## src/rtl/captura_sequencia_pkg.sv

```systemverilog
// Shared definitions for the digit-entry sequencer and the downstream verifier:
// state encoding, default track length, BCD limit and position width.
package captura_sequencia_pkg;

    typedef enum logic [2:0] {
        OCIOSO    = 3'b000,
        AGUARDA   = 3'b001,
        APRESENTA = 3'b010,
        FIM       = 3'b011,
        FALHA     = 3'b100
    } estado_t;

    localparam int N_DIGITOS_DEF = 6;
    localparam int BCD_MAX       = 9;
    localparam int POS_W         = 3;

    function automatic logic eh_bcd(input logic [3:0] d);
        return d <= 4'(BCD_MAX);
    endfunction

endpackage

```

## src/rtl/captura_sequencia_filtro_botao.sv

```systemverilog
// filtro_botao: two-flop synchronizer plus debounce for the raw confirm button;
// gives the debounced level and a one-cycle pulse on its rising edge.
module filtro_botao #(
    parameter int DEBOUNCE = 4
) (
    input  logic clk,
    input  logic rst,
    input  logic botao_i,
    output logic nivel_o,
    output logic subida_o
);

    localparam int CW = (DEBOUNCE > 1) ? $clog2(DEBOUNCE) : 1;

    logic          sync1_q;
    logic          sync2_q;
    logic          nivel_q;
    logic          nivel_d;
    logic          nivel_ant_q;
    logic          subida_q;
    logic [CW-1:0] cnt_q;
    logic [CW-1:0] cnt_d;

    // The counter only runs while the synchronized sample disagrees with the
    // debounced level; any agreeing sample discards the partial count.
    always_comb begin
        cnt_d   = '0;
        nivel_d = nivel_q;
        if (sync2_q != nivel_q) begin
            if (cnt_q == CW'(DEBOUNCE - 1)) begin
                nivel_d = sync2_q;
            end else begin
                cnt_d = cnt_q + 1'b1;
            end
        end
    end

    always_ff @(posedge clk) begin
        if (rst) begin
            sync1_q     <= 1'b0;
            sync2_q     <= 1'b0;
            cnt_q       <= '0;
            nivel_q     <= 1'b0;
            nivel_ant_q <= 1'b0;
            subida_q    <= 1'b0;
        end else begin
            sync1_q     <= botao_i;
            sync2_q     <= sync1_q;
            cnt_q       <= cnt_d;
            nivel_q     <= nivel_d;
            nivel_ant_q <= nivel_q;
            subida_q    <= nivel_q & ~nivel_ant_q;
        end
    end

    assign nivel_o  = nivel_q;
    assign subida_o = subida_q;

endmodule

```

## src/rtl/captura_sequencia.sv

```systemverilog
// Digit-entry sequencer: one BCD digit per debounced confirm press, presented with
// its position as a strobe. Optional entry timeout enabled by macro TIMEOUT_EN.
import captura_sequencia_pkg::*;

module captura_sequencia #(
    parameter int N_DIGITOS  = N_DIGITOS_DEF,
    parameter int DEBOUNCE   = 4,
    parameter int ESPERA_MAX = 1000000
) (
    input  logic             clk,
    input  logic             rst,
    input  logic             iniciar,
    input  logic [3:0]       digito_in,
    input  logic             confirmar,
    input  logic             erro,
    output logic [3:0]       numero,
    output logic [POS_W-1:0] posicao_atual,
    output logic             numero_valido,
    output logic             digito_invalido,
    output logic             sequencia_completa,
    output logic             falha,
    output logic             timeout,
    output logic [2:0]       estado
);

    estado_t          state_q, state_d;
    logic [3:0]       num_q, num_d;
    logic [POS_W-1:0] pos_q, pos_d;
    logic             valido_q, valido_d;
    logic             invalido_q, invalido_d;
    logic             completa_q, completa_d;
    logic             falha_q, falha_d;
    logic             nivel_botao;
    logic             subida_botao;

`ifdef TIMEOUT_EN
    localparam int TW = $clog2(ESPERA_MAX);
    logic [TW-1:0] timer_q, timer_d;
    logic          tmo_q, tmo_d;
`endif

    filtro_botao #(
        .DEBOUNCE (DEBOUNCE)
    ) u_filtro (
        .clk      (clk),
        .rst      (rst),
        .botao_i  (confirmar),
        .nivel_o  (nivel_botao),
        .subida_o (subida_botao)
    );

    always_comb begin
        state_d    = state_q;
        num_d      = num_q;
        pos_d      = pos_q;
        valido_d   = 1'b0;
        invalido_d = 1'b0;
`ifdef TIMEOUT_EN
        tmo_d      = tmo_q;
`endif
        unique case (state_q)
            OCIOSO: begin
                if (iniciar) begin
                    state_d = AGUARDA;
                    pos_d   = '0;
                end
            end
            AGUARDA: begin
                // A press on the same edge as the timeout takes priority.
                if (subida_botao) begin
                    if (eh_bcd(digito_in)) begin
                        num_d    = digito_in;
                        valido_d = 1'b1;
                        state_d  = APRESENTA;
                    end else begin
                        invalido_d = 1'b1;
                    end
                end
`ifdef TIMEOUT_EN
                else if (timer_q == TW'(ESPERA_MAX - 1)) begin
                    state_d = FALHA;
                    tmo_d   = 1'b1;
                end
`endif
            end
            APRESENTA: begin
                if (erro) begin
                    state_d = FALHA;
                end else if (pos_q == POS_W'(N_DIGITOS - 1)) begin
                    state_d = FIM;
                end else begin
                    pos_d   = pos_q + 1'b1;
                    state_d = AGUARDA;
                end
            end
            FIM, FALHA: begin
                if (iniciar) begin
                    state_d = AGUARDA;
                    pos_d   = '0;
`ifdef TIMEOUT_EN
                    tmo_d   = 1'b0;
`endif
                end
            end
            default: begin
                state_d = OCIOSO;
            end
        endcase
        completa_d = (state_d == FIM);
        falha_d    = (state_d == FALHA);
    end

`ifdef TIMEOUT_EN
    // Restarts on every entry into AGUARDA and on each rejected press.
    always_comb begin
        timer_d = '0;
        if (state_q == AGUARDA && state_d == AGUARDA && !invalido_d) begin
            timer_d = timer_q + 1'b1;
        end
    end

    always_ff @(posedge clk) begin
        if (rst) begin
            timer_q <= '0;
            tmo_q   <= 1'b0;
        end else begin
            timer_q <= timer_d;
            tmo_q   <= tmo_d;
        end
    end

    assign timeout = tmo_q;
`else
    assign timeout = 1'b0;
`endif

    always_ff @(posedge clk) begin
        if (rst) begin
            state_q    <= OCIOSO;
            num_q      <= '0;
            pos_q      <= '0;
            valido_q   <= 1'b0;
            invalido_q <= 1'b0;
            completa_q <= 1'b0;
            falha_q    <= 1'b0;
        end else begin
            state_q    <= state_d;
            num_q      <= num_d;
            pos_q      <= pos_d;
            valido_q   <= valido_d;
            invalido_q <= invalido_d;
            completa_q <= completa_d;
            falha_q    <= falha_d;
        end
    end

    assign numero             = num_q;
    assign posicao_atual      = pos_q;
    assign numero_valido      = valido_q;
    assign digito_invalido    = invalido_q;
    assign sequencia_completa = completa_q;
    assign falha              = falha_q;
    assign estado             = state_q;

endmodule

```

## config.mk

```make
export PLATFORM = asap7
export DESIGN_NAME = captura_sequencia
export DESIGN_NICKNAME = d
export VERILOG_FILES = /design/src/rtl/captura_sequencia_pkg.sv /design/src/rtl/captura_sequencia_filtro_botao.sv /design/src/rtl/captura_sequencia.sv
export SDC_FILE = /design/constraint.sdc
export NUM_CORES = 1
export LEC_CHECK = 0
export BUFFER_PORTS_ARGS = -buffer_cell BUFx2_ASAP7_75t_R
export CAP_MARGIN = 25
export CORE_UTILIZATION = 53
export CORNER = WC
export CTS_BUF_LIST = BUFx16f_ASAP7_75t_R
export DETAILED_ROUTE_END_ITERATION = 8
export PLACE_DENSITY = 0.88
export SETUP_SLACK_MARGIN = 50.0
export SLEW_MARGIN = 20
export SYNTH_ARGS = -nofsm -noshare
export SYNTH_HDL_FRONTEND = slang
export SYNTH_SLANG_ARGS = --single-unit
```

## constraint.sdc

```tcl
# times in ps, capacitances in fF
create_clock -name clk -period 470 [get_ports clk]
set_input_delay 141 -clock clk [delete_from_list [all_inputs] [get_ports clk]]
set_output_delay 141 -clock clk [all_outputs]
set_load 10 [all_outputs]
```

# Word level (Yosys, flattened, before mapping)
# Index checks and enable logic that the tools add are counted.
[word_totals]
reg_bits = 21
latch_bits = 0
ram_bits = 0
romBits = 0
inputBits = 9
wordCells = 53
memories = 0
[op_classes]
add_sub_neg = 2
multipliers = 0
div = 0
order_cmp = 1
eq_ne = 12
n_shift = 0
n_mux = 12
n_bitwise = 5
reduce_logical = 8
[ops]
columns = ["operator", "count"]
rows = [
  ["$mux W3", 7],
  ["$eq A3 B2 Y1 const B", 3],
  ["$eq A3 B3 Y1 const B", 3],
  ["$pmux W3 S3", 1],
  ["$reduce_or A3 Y1", 3],
  ["$pmux W3 S2", 1],
  ["$le A4 B4 Y1 const B", 1],
  ["$ne A2 B2 Y1 const B", 2],
  ["$not A1 Y1", 4],
  ["$reduce_and A4 Y1", 1],
  ["$add A3 B1 Y3 const B", 1],
  ["$eq A3 B1 Y1 const B", 1],
  ["$logic_not A3 Y1", 1],
  ["$reduce_and A3 Y1", 1],
  ["$add A2 B1 Y2 const B", 1],
  ["$eq A2 B2 Y1 const B", 1],
  ["$mux W1", 2],
  ["$mux W2", 1],
  ["$ne A2 B1 Y1 const B", 1],
  ["$reduce_and A2 Y1", 1],
  ["$reduce_bool A2 Y1", 1],
  ["$and A1 B1 Y1", 1],
  ["$ne A1 B1 Y1", 1],
]

# Depth between registers and ports, before layout
[depth]
word_depth = 5
mapped_depth = 7
ltp_nobuf = 4

# Hierarchy
# Synthesis repeated with hierarchy kept, for this count alone.
[hier_totals]
hier_cells = 107
area_unflattened_um2 = 13.457
[modules_own_cells]
columns = ["mod", "instances", "cells_each", "area_per_inst_um2"]
rows = [
  ["captura_sequencia", 1, 86, 9.958],
  ["filtro_botao", 1, 21, 3.499],
]

# Least setup slack after synthesis
# Ideal clock, no wire load.
[synth_timing]
kind = "input to register"
start = "input digito_in[2]"
end = "register num_q[0], in the netlist numero[0]"
setup_ps = 26.8
arrival_time_ps = 372.1
path_slack_ps = 71.1
stages = 6
path_cell_list = "OA21x2 > OR5x1 > BUFx6f > NAND2x1 > OA211x2 > BUFx6f"
[synth_between]
elab_chain_cells = 2
[synth_rtl]
columns = ["element", "line_no", "text"]
rows = [
  ["start, declared", "captura_sequencia.sv:13", "input logic [3:0] digito_in,"],
  ["$le A4 B4 Y1", "captura_sequencia_pkg.sv:18", "return d <= 4'(BCD_MAX);"],
  ["$reduce_and A3 Y1 (no line)", "n/a", ""],
  ["end signal, assigned", "captura_sequencia.sv:148", "num_q <= num_d;"],
  ["end, declared", "captura_sequencia.sv:27", "logic [3:0] num_q, num_d;"],
]
# No other way between the ends.
# A chain may end at the register's enable or synchronous reset.

==> results_dict.tcl <==
set metrics [dict create \
    drive_gt1_share_pct 40.0 \
    cts.sinks 20 \
    whs_ps 74.5 \
    path_delay_family "flip-flops" \
    reg2regPathDepth 4 \
    die-area_sq_um 51.2 \
    slew_viol_final 0 \
    firstDrtPassIters 2 \
    wl_per_cell_microns 1.34 \
    slowest_stage "DFFHQNx1" \
    p_switching_mw 0.0185 \
    grt_usage_pct 5.38 \
    synth-xor-area-share_pct 2.28 \
    multi_input_area_sq_um 5.73 \
    fmax_mhz 2430 \
    ir_worst_vdd_mv 5.63 \
    netlist-cell-type-count 28 \
    yosys.area.top_type "DFFHQNx1" \
    cts_resized 0 \
    start_util_pct 56.5 \
    cts_buffer_depth 2 \
    drcViolationCount 0 \
    tns_ps 0 \
    status "completed" \
    switching_share_pct 19.2 \
    syn_nets 117 \
    syn2layout_area_growth_pct 15.0 \
    regToRegStartpoint "falha$_SDFF_PP0_" \
    viasPerCell 5.70 \
    rsz0062_at_grt "no" \
    nFillCells 129 \
    synth_top_area_share_pct 41.4 \
    hp-class "reg -> reg" \
    synth_area_sq_um 14.1 \
    diodes 0 \
    min_from "u_filtro.sync1_q$_SDFF_PP0_" \
    core-area_sq_um 24.9 \
    grt_pass1_wl_microns 347 \
    synth_compound_area_share_pct 13.8 \
    layout.nets 130 \
    clockRootBuffer "BUFx16f" \
    worst-path-buf-inv 2 \
    dieHeight_microns 7.16 \
    clkPwrFrac_pct 52.2 \
    tritoncts "done" \
    final_hold_viol_count 0 \
    grt_pass1_vias 885 \
    hold_path_depth 1 \
    clk_latency_ps 50 \
    synthAdderAreaFrac_pct 0 \
    r2r_setup_slack_ps 92 \
    yosysMostFrequentCell "DFFHQNx1" \
    fin_skew_ps 1.51 \
    grt_max_degree 13 \
    netlist_instances 108 \
    io_pins 24 \
    htree_num_levels 1 \
    ys_seq_area_share_pct 41.4 \
    place.gp.congestion 0.477 \
    synthSimpleGateAreaFrac_pct 24.6 \
    critical_path_arrival_ps 271 \
    crit_chain "INVx8, BUFx2" \
    critical_path_required_ps 329 \
    rows 18 \
    dp_hpwl_microns 162 \
    ys_top_cells_by_count "DFFHQNx1 (20), INVx1 (15), BUFx2 (8)" \
    ys_seq_elements 20 \
    p_seq_share_pct 42.6 \
    grt-ovfl-total 0 \
    hold_buffers 0 \
    leakage_nw 220 \
    cts_buffers 3 \
    worst_setup_path_end_kind "output port" \
    min_to "u_filtro.sync2_q$_SDFF_PP0_" \
    reg2reg_to "numero[1]$_SDFFE_PP0P_" \
    setup_viol 0 \
    cpPeakStageDelay_ps 135 \
    synth_area_leaders "DFFHQNx1 (41%), OA211x2 (5.8%), BUFx6f (5.2%)" \
    dr_total_vias 889 \
    path_max_fanout 8 \
    ys_warn_count 1 \
    p_int_mw 0.0775 \
    slew_headroom_pct 54.0 \
    wirelength_microns 209 \
    post-route-min-period_ps 412 \
    ant_nets 0 \
    io_buffer_count 22 \
    start_kind "register" \
    pwr-share-comb_pct 5.2 \
    postCtsSetupBuffers 0 \
    synthFlopType "DFFHQNx1" \
    tightest_slew_ps 147 \
    drv_cap 0 \
    p_per_area_nw_per_um2 5930 \
    synthArstFlopShare_pct 0 \
    finalCritPeriodShare_pct 87.6 \
    syn_avg_cell_area_sq_um 0.131 \
    die_w_microns 7.16 \
    crit_type "reg -> out" \
    path_clk_slew_ps 15 \
    drt_iter0_drc 32 \
    regArea_sq_um 5.83 \
    synth_comb_area_leader "simple AND/OR/NAND/NOR gates" \
]
kinds of logic (layout without fill, tap and decap cells):
family	after synthesis	count (layout)
simple gates	37	37
buf+inv	32	44
flops	20	20
compound gates	16	16
xor+xnor	2	2
other cells	1	1
metrics by stage:
step	util (%)	setup slack, ps	cell area (sq um)	power (mW)	instances
floorplan	-	71.1	14.1	0.0458	108
global placement	60.9	40.5	15.2	0.0468	152
detailed placement	60.9	35.4	15.2	0.0469	152
CTS	65.0	57.3	16.2	0.0967	156
global route	65.0	51.1	16.2	0.0979	156
finish	65.0	58.3	16.2	0.0962	156
sequential cells by signal (all words and copies together), names as in the netlist:
signal / count
u_filtro.nivel_ant_q: 1
u_filtro.nivel_o: 1
numero_valido: 1
digito_invalido: 1
numero: 4
u_filtro.sync1_q: 1
estado: 2
u_filtro.cnt_q: 2
posicao_atual: 3
u_filtro.sync2_q: 1
falha: 1
u_filtro.subida_o: 1
sequencia_completa: 1
placed cells by master, fill, tap and decap left out, types with 3 or more instances in the layout:
cell / Yosys / final
BUFx2: 8 / 22
NOR2x1: 7 / 7
AND2x2: 3 / 3
AND3x1: 7 / 7
BUFx16f: 0 / 3
OA211x2: 7 / 7
DFFHQNx1: 20 / 20
OR2x2: 3 / 3
NAND2x1: 6 / 6
INVx1: 15 / 15
how the worst max path moves through the flow:
| stage | startpoint | to | slack [ps] | depth (start not counted) |
|---|---|---|---|---|
| after floorplan | digito_in[2] | numero[0]$_SDFFE_PP0P_ | 71 | 6 |
| after global placement | digito_in[2] | numero[2]$_SDFFE_PP0P_ | 41 | 5 |
| after detailed placement | digito_in[1] | numero[2]$_SDFFE_PP0P_ | 35 | 5 |
| after global routing | falha$_SDFF_PP0_ | falha | 51 | 2 |
| final | falha$_SDFF_PP0_ | estado[2] | 58 | 2 |
| after CTS | falha$_SDFF_PP0_ | estado[2] | 57 | 2 |
cell type report:
| cell class | count | share of cell area, % |
|---|---|---|
| clock buffers | 3 | 5.94 |
| clock inverters | 1 | 0.450 |
| inverters | 18 | 5.67 |
| multi-input cells | 55 | 35.3 |
| flip-flops and latches | 20 | 36.0 |
| well taps | 36 | 6.47 |
| tie cells | 1 | 0.270 |
| repair buffers | 22 | 9.89 |
power by group through the flow:
stage	combinational (mW)	clock, mW	sequential (mW)
finish	0.00501	0.0502	0.0410
global route	0.00523	0.0517	0.0410
CTS	0.00501	0.0508	0.0410
detailed placement	0.00500	0	0.0419
global placement	0.00494	0	0.0419
floorplan	0.00391	0	0.0418
layer usage:
metal	GRT usage, %	vias up	wire (microns)
M1	-	373	-
M2	10.1	448	70
M3	11.0	51	103
M4	3.14	17	22
M5	2.11	0	12
M6	0	0	0
M7	0	-	0
Power figures use the tool's default switching activity.
